### src/rtl/soc_pkg.sv
// Shared SoC datapath types: operand width, operand type, divider FSM states
// and the step counter type used by the restoring divider.
package soc_pkg;

    localparam int DATA_WIDTH = 8;

    typedef logic [DATA_WIDTH-1:0] data_t;
    typedef logic [$clog2(DATA_WIDTH+1)-1:0] count_t;

    typedef enum logic [1:0] {
        IDLE = 2'd0,
        CALC = 2'd1,
        DONE = 2'd2
    } div_state_t;

    // Counter value during the final restoring step of a division.
    localparam count_t LAST_STEP = count_t'(DATA_WIDTH - 1);

endpackage

### src/rtl/ripplecarry_adder.sv
// Plain ripple-carry adder: o_sum = i_a + i_b + i_carry_in, with carry out.
// The divider reuses it as a subtractor via the ~(~a + b) identity.
module ripplecarry_adder #(
    parameter int WIDTH = 8
) (
    input  logic [WIDTH-1:0] i_a,
    input  logic [WIDTH-1:0] i_b,
    input  logic             i_carry_in,
    output logic [WIDTH-1:0] o_sum,
    output logic             o_carry_out
);

    logic [WIDTH:0] w_carry;

    assign w_carry[0] = i_carry_in;

    for (genvar g = 0; g < WIDTH; g++) begin : g_bit
        logic w_prop;
        assign w_prop       = i_a[g] ^ i_b[g];
        assign o_sum[g]     = w_prop ^ w_carry[g];
        assign w_carry[g+1] = (i_a[g] & i_b[g]) | (w_carry[g] & w_prop);
    end

    assign o_carry_out = w_carry[WIDTH];

endmodule

### src/rtl/restoring_divider.sv
// Multi-cycle unsigned restoring divider with valid/ready handshakes.
// One quotient bit per clock; trial subtraction through ripplecarry_adder.
module restoring_divider
    import soc_pkg::*;
(
    input  logic  clk,
    input  logic  rst,
    input  logic  in_valid,
    output logic  in_ready,
    input  data_t dividend,
    input  data_t divisor,
    output logic  out_valid,
    input  logic  out_ready,
    output data_t quotient,
    output data_t remainder,
    output logic  div_by_zero
);

    div_state_t r_state;
    div_state_t w_next_state;

    data_t  r_q;
    data_t  r_r;
    data_t  r_d;
    count_t r_count;

    data_t  r_quotient;
    data_t  r_remainder;
    logic   r_div_by_zero;
    logic   r_out_valid;

    logic   w_in_ready;
    logic   w_accept;
    logic   w_handoff;
    logic   w_last_step;

    logic   w_msb;
    data_t  w_t;
    data_t  w_sum;
    logic   w_lt;
    data_t  w_diff;
    logic   w_take;
    data_t  w_r_next;
    data_t  w_q_next;

    // One restoring step: shift {R,Q} left and trial-subtract D from the new R.
    assign w_msb = r_r[DATA_WIDTH-1];
    assign w_t   = {r_r[DATA_WIDTH-2:0], r_q[DATA_WIDTH-1]};

    ripplecarry_adder #(
        .WIDTH (DATA_WIDTH)
    ) u_trial_sub (
        .i_a         (~w_t),
        .i_b         (r_d),
        .i_carry_in  (1'b0),
        .o_sum       (w_sum),
        .o_carry_out (w_lt)
    );

    // A set msb means the shifted remainder exceeds 2^N > D, so subtract regardless.
    assign w_diff   = ~w_sum;
    assign w_take   = w_msb | ~w_lt;
    assign w_r_next = w_take ? w_diff : w_t;
    assign w_q_next = {r_q[DATA_WIDTH-2:0], w_take};

    // State register.
    always_ff @(posedge clk or posedge rst) begin
        if (rst) begin
            r_state <= IDLE;
        end else begin
            r_state <= w_next_state;
        end
    end

    // Next-state logic.
    always_comb begin
        w_next_state = r_state;
        case (r_state)
            IDLE: begin
                if (w_accept) begin
                    w_next_state = (divisor == {DATA_WIDTH{1'b0}}) ? DONE : CALC;
                end else begin
                    w_next_state = IDLE;
                end
            end
            CALC: begin
                w_next_state = w_last_step ? DONE : CALC;
            end
            DONE: begin
                w_next_state = w_handoff ? IDLE : DONE;
            end
            default: begin
                w_next_state = IDLE;
            end
        endcase
    end

    // Handshake and control decode from the current state.
    always_comb begin
        w_in_ready  = 1'b0;
        w_accept    = 1'b0;
        w_handoff   = 1'b0;
        w_last_step = 1'b0;
        case (r_state)
            IDLE: begin
                w_in_ready = ~rst;
                w_accept   = in_valid;
            end
            CALC: begin
                w_last_step = (r_count == LAST_STEP);
            end
            DONE: begin
                w_handoff = r_out_valid & out_ready;
            end
            default: begin
                w_in_ready = 1'b0;
            end
        endcase
    end

    // Working registers and registered result outputs.
    always_ff @(posedge clk or posedge rst) begin
        if (rst) begin
            r_q           <= {DATA_WIDTH{1'b0}};
            r_r           <= {DATA_WIDTH{1'b0}};
            r_d           <= {DATA_WIDTH{1'b0}};
            r_count       <= count_t'(0);
            r_quotient    <= {DATA_WIDTH{1'b0}};
            r_remainder   <= {DATA_WIDTH{1'b0}};
            r_div_by_zero <= 1'b0;
            r_out_valid   <= 1'b0;
        end else begin
            case (r_state)
                IDLE: begin
                    if (w_accept) begin
                        r_q     <= dividend;
                        r_d     <= divisor;
                        r_r     <= {DATA_WIDTH{1'b0}};
                        r_count <= count_t'(0);
                        if (divisor == {DATA_WIDTH{1'b0}}) begin
                            r_quotient    <= {DATA_WIDTH{1'b1}};
                            r_remainder   <= dividend;
                            r_div_by_zero <= 1'b1;
                        end
                    end
                end
                CALC: begin
                    r_q     <= w_q_next;
                    r_r     <= w_r_next;
                    r_count <= r_count + count_t'(1);
                    if (w_last_step) begin
                        r_quotient    <= w_q_next;
                        r_remainder   <= w_r_next;
                        r_div_by_zero <= 1'b0;
                        r_out_valid   <= 1'b1;
                    end
                end
                DONE: begin
                    // Divide-by-zero enters DONE straight from IDLE; valid follows one edge later.
                    if (w_handoff) begin
                        r_out_valid <= 1'b0;
                    end else if (!r_out_valid) begin
                        r_out_valid <= 1'b1;
                    end
                end
                default: begin
                    r_out_valid <= 1'b0;
                end
            endcase
        end
    end

    assign in_ready    = w_in_ready;
    assign out_valid   = r_out_valid;
    assign quotient    = r_quotient;
    assign remainder   = r_remainder;
    assign div_by_zero = r_div_by_zero;

endmodule

### config.mk
export PLATFORM = ihp-sg13g2
export DESIGN_NAME = restoring_divider
export DESIGN_NICKNAME = d
export VERILOG_FILES = /design/src/rtl/soc_pkg.sv /design/src/rtl/ripplecarry_adder.sv /design/src/rtl/restoring_divider.sv
export SDC_FILE = /design/constraint.sdc
export NUM_CORES = 1
export LEC_CHECK = 0
export BUFFER_PORTS_ARGS = -buffer_cell sg13g2_buf_2
export CAP_MARGIN = 5
export CORE_MARGIN = 20
export CORE_UTILIZATION = 51
export CTS_CLUSTER_DIAMETER = 80
export DETAILED_ROUTE_END_ITERATION = 6
export PLACE_DENSITY = 0.86
export SYNTH_ARGS = -nofsm -noshare
export SYNTH_HDL_FRONTEND = slang
export SYNTH_SLANG_ARGS = --single-unit
### constraint.sdc
create_clock -name clk -period 1.5 [get_ports clk]
set_input_delay 0.45 -clock clk [delete_from_list [all_inputs] [get_ports clk]]
set_output_delay 0.45 -clock clk [all_outputs]
set_load 0.03 [all_outputs]
==> summary.md, run 1 <==
| Metric | Value |
|---|---|
| Run status | complete, no violations |
| TAP cells | 0 |
| Row cnt | 24 |
| Worst setup SP type | flip-flop |
| Worst hold-check path type | reg -> reg |
| Port bufs | 38 |
| Finished Cell Area | approximately 5400 sq um |
| Seq cells post-synth | 48 |
| CP max-delay cell | dfrbpq_2 |
| Most common cell after layout, fill and taps aside | dfrbpq_1 |
| Seq pwr share | about half |
| Die area | approximately 18000 sq um |
| Crit path required time | ~1.6 ns |
| Yosys cell types | 32 |
| Static leakage | roughly 230 nW |
| Clk buf depth | 2 |
| Tmin final | 1.45 ns |
| Routed wire length | slightly above 9 mm |
| Mapped cell area | 4610 sq um |
| Fin. Hold Viols | 0 |
| Routed wl Metal4 | around 540 microns |
| CP endpoint kind | flip-flop |
| Total CTS buffers | 9 |
| Initial DRC Count | 183 |
| Fraction of layout cells with a size suffix above 1 | between 20 and 25% |
| Psw | 2.07 mW |
| Die height | 135 microns |
| Highest clock rate | 0.691 GHz |
| Most used cell, CP | a221oi_1 |
| Bufs and invs on worst path | 1 |
| # H-tree levels | 3 |
| CP arrival | ~1.6 ns |
| Placed cell count | 351 |
| Via count | 2329 |
| Final hold slack | roughly 0.29 ns |
| Setup crit end | remainder[0] |
| First-pass GRT wire length | 14.5 mm |
| Final Skew | 0.0110 ns |
| Max-Slew Margin vs Limit | between 80% and 90% |
| Max-fanout violation count | 0 |
| Max cap viols | 0 |
| Worst path top cell family by delay | compound AO/OA/AOI/OAI gates |
| Layout fillers | 441 |
| Die extent in x | 135 microns |
| Root Buffer | buf_4 |
| Most frequent cells in the layout | 45 x dfrbpq_1, 44 x buf_2, 41 x nand2_1, 36 x o21ai_1, 36 x buf_1 |
| CP cell instances | xor2_1 -> nor4_2 -> a221oi_1 -> buf_1 -> nand2_1 -> a221oi_1 -> xnor2_1 -> nor2_1 -> a21o_1 |
| Seq/Total Area, Yosys | 51.0% |
| Final net count | 392 |
| Global-route total usage across every layer | 7.18% |
| Pwr/cell area | around 1100 nW/um^2 |
| Post-route DRC | 0 |
| Layout Cells excl Fill | 370 |
| RR Endpoint | remainder[0] |
| Clock Latency Late Sink | 0.23 ns |
| Final setup viols | 0 |
| Syn nets | 310 |
| Crit path kind | reg -> reg |
| Vias in the first global route | approximately 2300 |
| Worst Path Max Fanout | 4 |
| Drt wl/cell | approximately 25 microns |
| Syn avg cell area | 15.9 sq um |
| Final Max Tran Viols | 0 |
| Initial core utilization | 53.8% |
| Core Util, Final | 63.3% |
| Share of the synthesized area in the top cell type | 51.0% |
| Sw Ratio | 34.7% |
| Yosys warns | 1 |
| Largest net degree at the start of global routing | 9 |
| Placed cell area | 5190 sq um |
| GP Congestion | 0.492 |
| DR vias/cell | 6.29 |
| # IOs | 39 |
| Cell taking the most area after synthesis | dfrbpq_1 |
| Internal Dissipation | 3.89 mW |
| Combinational share of power | 43.3% |
| Reg2Reg Depth | 9 |
| Gate Count Post-Synth | 290 |
| Antenna fix cells | 0 |
| Synth area leaders | dfrbpq_1 51%, o21ai_1 7.1%, nand2_1 6.5%, a21oi_1 3.7%, nor3_1 3.0% |
| Worst path depth | 9 |
| Post-route clock period utilization | 96.4% |
| Worst slew pin tran | slightly below 0.4 ns |
| Clk pwr share | 8.2% |
| Area of the core | 8580 sq um |
| Area Growth Syn to Fin | 17.8% |
| Total gr overflow | 0 |
| Initial antenna violation count | 0 |
| RSZ-0062 raised after global routing | true |
| Worst r2r src | r_d[6] |
| WL Metal3 | 3.86 mm |
| HPWL after detailed placement | 7.36 mm |
| Setup TNS | 0 ns |
| CTS tree | done |
| Slowest Stage Delay on Critical Path | 0.22 ns |
| First-pass DRT Iterations | 4 |
| TritonCTS Sinks | 48 |
| WL Metal2 | slightly below 5 mm |
| Reg2reg setup slack | 0.05 ns |
| Hold path cells | 2 |
| Post-route ant nets | 0 |
| Worst-path clk slew | 0.05 ns |
| Worst VDD drop | between 10 and 15 mV |
| Critical Path Source | r_d[6] |
tightest hold or removal path, stage by stage (launching register included):
cell and delay [ns]:
dfrbpq_1 0.18, inv_1 0.03, a21oi_1 0.05
final cells by class:
type | instances | area (sq um) | area share (%)
Multi-Input combinational cell | 208 | 2080 | 38.2
Timing Repair Buffer | 85 | 760 | 14.0
Clock buffer | 9 | 131 | 2.40
Sequential cell | 48 | 2360 | 43.4
Inverter | 20 | 109 | 2.00
routing by layer:
layer   part of all wire (%)  GRT usage (%)  up-vias
Metal3                    42           10.2       90
Metal4                   5.8          0.105        3
Metal1                     -              -     1190
Metal2                    52           19.6     1046
Metal5                  0.50              0        -
Yosys cell counts, drive strengths merged:
cell     n
nand3b   1
dfrbpq  48
nor2b    9
nand3    6
nor3    16
a21oi   21
o21ai   36
mux2     6
a22oi   10
nand2b  10
nor2    12
xor2     5
a221oi   3
and4     1
a21o     7
and3     1
nand4    2
and2     4
or3      1
or2      3
nand2   42
inv     20
buf     14
nor4     4
xnor2    8
worst min path at each step:
stage | from | endpoint
finish | quotient[7] | quotient[7]
global route | quotient[2] | quotient[2]
CTS | quotient[7] | quotient[7]
detailed placement | quotient[7] | quotient[7]
global placement | quotient[3] | quotient[3]
floorplan | r_q[6] | r_q[6]
power by group through the flow:
| stage | logic [mW] | clock network, mW | registers (mW) |
|---|---|---|---|
| after CTS | 2.42 | 0.501 | 2.88 |
| after global placement | 2.31 | 0 | 2.88 |
| after floorplan | 1.50 | 0 | 3.03 |
| final | 2.58 | 0.487 | 2.89 |
| after detailed placement | 2.40 | 0 | 2.90 |
| after global routing | 2.81 | 0.549 | 2.94 |
cells by family (layout without fill, tap and decap cells):
group | count (synthesis) | count (layout) | synth area share [%]
muxes | 6 | 6 | 2.36
DFF | 48 | 48 | 51.0
AOI/OAI and AO/OA | 77 | 77 | 16.7
xor gates and xnor gates | 13 | 13 | 4.09
and+or+nand+nor | 112 | 112 | 21.2
buffers and inverters | 34 | 114 | 4.64
sequential cells by signal (all words and copies together) (netlist names):
signal,flops
r_r,8
quotient,8
r_state,2
r_q,8
r_count,4
out_valid,1
r_d,8
div_by_zero,1
remainder,8
repair_timing:
action	in CTS	in global routing
gates resized for setup	1	9
endpoints found under the setup margin	2	14
hold buffers	0	0
pin swaps	1	13
setup buffers	0	10
per-stage QoR:
stage                     total power, mW  setup WS [ns]
after global routing                 6.31        -0.0196
final                                5.96         0.0533
after floorplan                      4.54        0.00320
after CTS                            5.81        0.00806
after detailed placement             5.31        -0.0741
after global placement               5.19       0.000632
Power figures use the tool's default switching activity.
==> inputs of run 2 (changes only) <==
--- a/config.mk
+++ b/config.mk
@@ -11,7 +11,7 @@
 export CORE_UTILIZATION = 51
 export CTS_CLUSTER_DIAMETER = 80
 export DETAILED_ROUTE_END_ITERATION = 6
-export PLACE_DENSITY = 0.86
+export PLACE_DENSITY = 0.83
 export SYNTH_ARGS = -nofsm -noshare
 export SYNTH_HDL_FRONTEND = slang
 export SYNTH_SLANG_ARGS = --single-unit
==> constraint.sdc (replaced) <==
create_clock -name clk -period 1.79 [get_ports clk]
set_input_delay 0.537 -clock clk [delete_from_list [all_inputs] [get_ports clk]]
set_output_delay 0.537 -clock clk [all_outputs]
set_load 0.03 [all_outputs]
==> run 2 against run 1 <==
  * Clock power fell by 18%
  * Largest power group unchanged
  * First-iteration DRC count shrank 33%
  * Clock-buffer cell count is the same
  * Critical path depth did not move
  * Routed wire length down 11%
  * Final cell count is 5.7% lower
  * Highest routed layer is now Metal4
  * Register-to-register slack improved by 0.10 ns
  * Global-route usage decreased by 0.63 points
  * Clock skew shrank 0.0037 ns
==> summary.md, run 2 (synthesized netlist as in run 1, its figures left out) <==
| Metric | Value |
|---|---|
| Reg2Reg Depth | 9 (unchanged) |
| Sw Ratio | 34.2% (-0.50 points) |
| Hold endpoint | quotient[2] |
| Final Power | 4.74 mW (-20%) |
| Worst-path clk slew | 0.04 ns (about the same) |
| Worst hold-check path type | reg -> reg |
| Vias in the first global route | 2194 (-3.8%) |
| Clock Latency Late Sink | 0.23 ns (about the same) |
| RR Endpoint | remainder[5] |
| Most frequent cells in the layout | 48 x dfrbpq_1, 43 x buf_2, 41 x nand2_1, 36 x o21ai_1, 21 x buf_1 |
| Final Max Tran Viols | 0 (unchanged) |
| Die area | 18300 sq um (unchanged) |
| Root Buffer | buf_4 |
| GP Congestion | 0.492 (about the same) |
| Setup TNS | 0 ns (unchanged) |
| Max-fanout violation count | 0 (unchanged) |
| Internal Dissipation | 3.12 mW (-20%) |
| Max cap viols | 0 (unchanged) |
| Clk buf depth | 2 (unchanged) |
| Area Growth Syn to Fin | 12.3% |
| Area of the core | 8580 sq um (unchanged) |
| Combinational share of power | 40.7% (-2.6 points) |
| Worst slack, placed | 0.166 ns (+0.240 ns) |
| Die extent in x | 135 microns (unchanged) |
| Worst slew pin tran | 0.250 ns (-0.145 ns) |
| Hold Startpoint | quotient[2] |
| Worst Path Max Fanout | 6 (+2) |
| Max-Slew Margin vs Limit | 90.0% (+5.8 points) |
| Worst VDD drop | 14.5 mV (+36%) |
| DR vias/cell | 6.15 (-2.2%) |
| Initial DRC Count | 123 (-33%) |
| Routed wire length | 8.29 mm (-11%) |
| Via count | 2148 (-7.8%) |
| Port bufs | 38 (unchanged) |
| CTS tree | done |
| First-pass GRT wire length | 13.2 mm (-9.0%) |
| Final setup viols | 0 (unchanged) |
| Die height | 135 microns (unchanged) |
| Initial antenna violation count | 0 (unchanged) |
| Initial core utilization | 53.8% (unchanged) |
| Setup ws final | 0.156 ns (+0.103 ns) |
| Most common cell after layout, fill and taps aside | dfrbpq_1 |
| Total CTS buffers | 9 (unchanged) |
| Fin. Hold Viols | 0 (unchanged) |
| Placed cell count | 340 (-3.1%) |
| Post-route DRC | 0 (unchanged) |
| Drt wl/cell | 23.7 microns (-5.2%) |
| Pwr/cell area | 916 nW/um^2 (-17%) |
| Worst r2r src | r_r[3] |
| Reg2reg setup slack | 0.16 ns (+0.10 ns) |
| Hold path cells | 2 (unchanged) |
| TAP cells | 0 (unchanged) |
| Psw | 1.62 mW (-22%) |
| Layout Cells excl Fill | 349 (-5.7%) |
| Crit path required time | 1.89 ns (+0.27 ns) |
| CP endpoint kind | flip-flop |
| Tmin final | 1.63 ns (+0.187 ns) |
| Crit path kind | reg -> reg |
| Final Skew | 0.00732 ns (-0.00371 ns) |
| Post-cts sizing count | 0 (-1) |
| Run status | complete, no violations |
| Antenna fix cells | 0 (unchanged) |
| Worst setup SP type | flip-flop |
| RSZ-0062 raised after global routing | false |
| Post-route ant nets | 0 (unchanged) |
| # H-tree levels | 3 (unchanged) |
| Post-route clock period utilization | 91.3% (-5.2 points) |
| Fraction of layout cells with a size suffix above 1 | 17.5% (-3.1 points) |
| Static leakage | 239 nW (+4.9%) |
| Total gr overflow | 0 (unchanged) |
| Seq pwr share | 50.9% (+2.3 points) |
| # IOs | 39 (unchanged) |
| Layout fillers | 455 (+3.2%) |
| Global-route total usage across every layer | 6.55% (-0.63 points) |
| Highest clock rate | 0.612 GHz (-11%) |
| HPWL after detailed placement | 6.65 mm (-9.6%) |
| Final net count | 371 (-5.4%) |
| Post-CTS Setup Repair Bufs | 0 (unchanged) |
| TritonCTS Sinks | 48 (unchanged) |
| Row cnt | 24 (unchanged) |
| Clk pwr share | 8.4% (+0.2 points) |
| Largest net degree at the start of global routing | 9 (unchanged) |
| CP arrival | 1.73 ns (+0.16 ns) |
| First-pass DRT Iterations | 4 (unchanged) |
| CTS Hold Bufs | 0 (unchanged) |
==> run 2: critical path: stages, from the launching register on <==
cell and delay (ns):
dfrbpq_1 0.26, nor2b_2 0.19, nor4_2 0.08, a221oi_1 0.22
a21oi_2 0.14, a21oi_2 0.14, buf_1 0.18, nand2_2 0.07
xor2_1 0.12, o21ai_1 0.09
==> run 2: layout make-up <==
| cell class | instances | area [sq um] | area share (%) |
|---|---|---|---|
| clock buffer | 9 | 131 | 2.52 |
| inverter | 20 | 109 | 2.10 |
| multi-input combinational | 208 | 2050 | 39.5 |
| sequential | 48 | 2350 | 45.4 |
| timing repair buffer | 64 | 543 | 10.5 |
==> run 2: worst max path at each step <==
stage / to / cells after the start / slack [ns] / start
5_1_grt: remainder[5] / 9 / 0.02 / r_r[3]
6_report: remainder[5] / 9 / 0.16 / r_r[3]
3_3_place_gp: remainder[0] / 7 / 0.20 / divisor[6]
2_1_floorplan: div_by_zero / 1 / 0.21 / rst
4_1_cts: remainder[5] / 9 / 0.18 / r_r[3]
3_5_place_dp: quotient[5] / 8 / 0.17 / divisor[6]
==> run 2: power by group through the flow <==
stage | logic (mW) | registers, mW | clock network (mW)
final | 1.93 | 2.42 | 0.399
after floorplan | 1.26 | 2.54 | 0
after global placement | 1.86 | 2.43 | 0
after global routing | 2.12 | 2.46 | 0.455
after detailed placement | 1.92 | 2.44 | 0
after CTS | 1.93 | 2.42 | 0.415
==> run 2: routing by layer <==
| layer | part of all wire (%) | vias to the layer above | GRT usage, % | routed length [microns] |
|---|---|---|---|---|
| Metal1 | - | 1149 | - | - |
| Metal2 | 55 | 956 | 16.9 | 4530 |
| Metal3 | 43 | 43 | 10.1 | 3560 |
| Metal4 | 2.4 | 0 | 0 | 196 |
| Metal5 | 0 | - | 0 | 0 |
==> run 2: stage by stage <==
step / hold slack [ns] / utilization [%] / instance area [sq um]
after floorplan: 0.272 / - / 4610
after global placement: 0.279 / 58.9 / 5050
after detailed placement: 0.282 / 58.9 / 5050
after CTS: 0.296 / 60.4 / 5180
after global routing: 0.309 / 60.4 / 5180
final: 0.291 / 60.4 / 5180
==> inputs of run 3 (changes only) <==
--- a/config.mk
+++ b/config.mk
@@ -7,6 +7,7 @@
 export LEC_CHECK = 0
 export BUFFER_PORTS_ARGS = -buffer_cell sg13g2_buf_2
 export CAP_MARGIN = 5
+export CORE_ASPECT_RATIO = 1.75
 export CORE_MARGIN = 20
 export CORE_UTILIZATION = 51
 export CTS_CLUSTER_DIAMETER = 80
==> run 3 against run 2 <==
  * Routed wire length rose by 8.9%
  * Via count rose by 9.1%
  * Critical path type unchanged
  * Non-clock buffer count is 2 higher
  * Highest routed layer unchanged
  * Critical endpoint is now remainder[1]
==> summary.md, run 3 (synthesized netlist as in run 1, its figures left out) <==
| Metric | Value |
|---|---|
| Final net count | 373 (+0.54%) |
| WL Metal3 | 3.15 mm (-12%) |
| # H-tree levels | 3 (unchanged) |
| Max cap viols | 0 (unchanged) |
| Most used cell, CP | a21oi_2 |
| Bufs and invs on worst path | 0 (-1) |
| # IOs | 39 (unchanged) |
| Tmin final | 1.58 ns (-0.0578 ns) |
| CP max-delay cell | dfrbpq_1 |
| Die area | 18600 sq um (+1.6%) |
| Static leakage | 243 nW (+1.7%) |
| CTS tree | done |
| Placed cell count | 342 (+0.59%) |
| Row cnt | 32 (+33%) |
| Worst VDD drop | 8.82 mV (-39%) |
| Reg2reg setup slack | 0.21 ns (+0.06 ns) |
| First-pass DRT Iterations | 4 (unchanged) |
| TritonCTS Sinks | 48 (unchanged) |
| Fraction of layout cells with a size suffix above 1 | 16.5% (-0.95 points) |
| Worst slack, placed | 0.129 ns (-0.0371 ns) |
| Via count | 2343 (+9.1%) |
| Worst slew pin tran | 0.417 ns (+0.167 ns) |
| RR Endpoint | remainder[1] |
| Placed cell area | 5060 sq um (+0.18%) |
| First-pass GRT wire length | 14.4 mm (+8.9%) |
| Die extent in x | 112 microns (-17%) |
| Most common cell after layout, fill and taps aside | dfrbpq_1 |
| Metal4 usage | 0% (unchanged) |
| Worst-path clk slew | 0.05 ns (about the same) |
| Antenna fix cells | 0 (unchanged) |
| GR Util Metal2 | 21.0% (+4.1 points) |
| Max-Slew Margin vs Limit | 83.4% (-6.7 points) |
| Initial DRC Count | 144 (+17%) |
| Most frequent cells in the layout | 48 x dfrbpq_1, 41 x nand2_1, 40 x buf_2, 36 x o21ai_1, 26 x buf_1 |
| Slowest Stage Delay on Critical Path | 0.25 ns (about the same) |
| Area of the core | 8650 sq um (+0.85%) |
| Post-route DRC | 0 (unchanged) |
| GP Congestion | 0.503 (+2.2%) |
| Clock Latency Late Sink | 0.23 ns (about the same) |
| Fin. Hold Viols | 0 (unchanged) |
| Metal3 Use GR | 8.45% (-1.7 points) |
| Initial core utilization | 53.3% (-0.45 points) |
| Final setup viols | 0 (unchanged) |
| Post-route clock period utilization | 88.1% (-3.2 points) |
| Worst r2r src | r_r[3] |
| Grt peak-use layer | Metal2 |
| Highest clock rate | 0.634 GHz (+3.7%) |
| CP arrival | 1.66 ns (-0.07 ns) |
| Post-cts sizing count | 0 (unchanged) |
| Final Power | 4.79 mW (+0.96%) |
| Post-route ant nets | 0 (unchanged) |
| CTS Hold Bufs | 0 (unchanged) |
| Hold Startpoint | quotient[0] |
| HPWL after detailed placement | 7.42 mm (+12%) |
| Routed wl Metal4 | 666 microns (+240%) |
| Area Growth Syn to Fin | 12.5% |
| Final Skew | 0.00364 ns (-0.00368 ns) |
| Layout Cells excl Fill | 351 (+0.57%) |
| Run status | complete, no violations |
| CP endpoint kind | flip-flop |
| Setup TNS | 0 ns (unchanged) |
| Finished Cell Area | 5190 sq um (+0.18%) |
| Total gr overflow | 0 (unchanged) |
| Worst Path Max Fanout | 6 (unchanged) |
| Initial antenna violation count | 0 (unchanged) |
| TAP cells | 0 (unchanged) |
| Vias in the first global route | 2261 (+3.1%) |
| Final Max Tran Viols | 0 (unchanged) |
| Post-CTS Setup Repair Bufs | 0 (unchanged) |
| Port bufs | 38 (unchanged) |
| CP cell instances | nor2b_2 -> nor4_2 -> a221oi_1 -> a21oi_2 -> a21oi_2 -> nand2_1 -> xor2_1 -> o21ai_1 |
| Worst setup SP type | flip-flop |
| RSZ-0062 raised after global routing | false |
| Die height | 166 microns (+23%) |
| Worst hold-check path type | reg -> reg |
| Reg2Reg Depth | 8 (-1) |
| Largest net degree at the start of global routing | 9 (unchanged) |
| Global-route total usage across every layer | 6.99% (+0.44 points) |
| Clk buf depth | 2 (unchanged) |
| Pwr/cell area | 923 nW/um^2 (+0.78%) |
| WL Metal2 | 5.21 mm (+15%) |
| Total CTS buffers | 9 (unchanged) |
| Crit path required time | 1.87 ns (-0.02 ns) |
| Root Buffer | buf_4 |
| Setup ws final | 0.214 ns (+0.0578 ns) |
| Worst path top cell family by delay | compound AO/OA/AOI/OAI gates |
| Hold endpoint | quotient[0] |
| Drt wl/cell | 25.7 microns (+8.3%) |
| Hold path cells | 2 (unchanged) |
| Max-fanout violation count | 0 (unchanged) |
| Routed wire length | 9.02 mm (+8.9%) |
| DR vias/cell | 6.68 (+8.5%) |
| Crit path kind | reg -> reg |
==> run 3: cell types whose count changed in the layout (fill, tap and decap cells not counted), sizes merged <==
cell  previous run  this run
buf             73        75
==> run 3: cell type report <==
class	count	area [sq um]
Sequential cell	48	2350
Timing Repair Buffer	66	552
Inverter	20	109
Fill cell	460	3460
Clock buffer	9	131
Multi-Input combinational cell	208	2050
==> run 3: metal layers <==
layer   vias to the layer above  share of wire, %
Metal5                        -                 0
Metal4                        0               7.4
Metal3                       99                35
Metal2                     1088                58
Metal1                     1156                 -
==> run 3: stage by stage <==
stage | util, % | hold slack [ns]
5_1_grt | 60.0 | 0.311
3_3_place_gp | 58.5 | 0.279
2_1_floorplan | - | 0.272
4_1_cts | 60.0 | 0.296
3_5_place_dp | 58.5 | 0.283
6_report | 60.0 | 0.296
==> run 3: report_power, final <==
part | switching [mW] | total [mW] | internal, mW
clock network | 0.222 | 0.407 | 0.185
logic | 1.16 | 1.94 | 0.782
registers | 0.281 | 2.44 | 2.16
==> run 3: worst min-delay path, cell delays in order, from the launching register on <==
cell and delay (ns):
dfrbpq_1 0.18, inv_1 0.03, a21oi_1 0.05
==> run 3: worst max-delay path by stage <==
stage	startpoint	endpoint	slack (ns)	cells after the start
floorplan	rst	div_by_zero	0.21	1
global placement	divisor[2]	quotient[7]	0.20	8
detailed placement	divisor[2]	quotient[7]	0.13	8
CTS	r_d[6]	remainder[1]	0.22	8
global route	r_d[6]	remainder[1]	0.13	8
finish	r_r[3]	remainder[1]	0.21	8
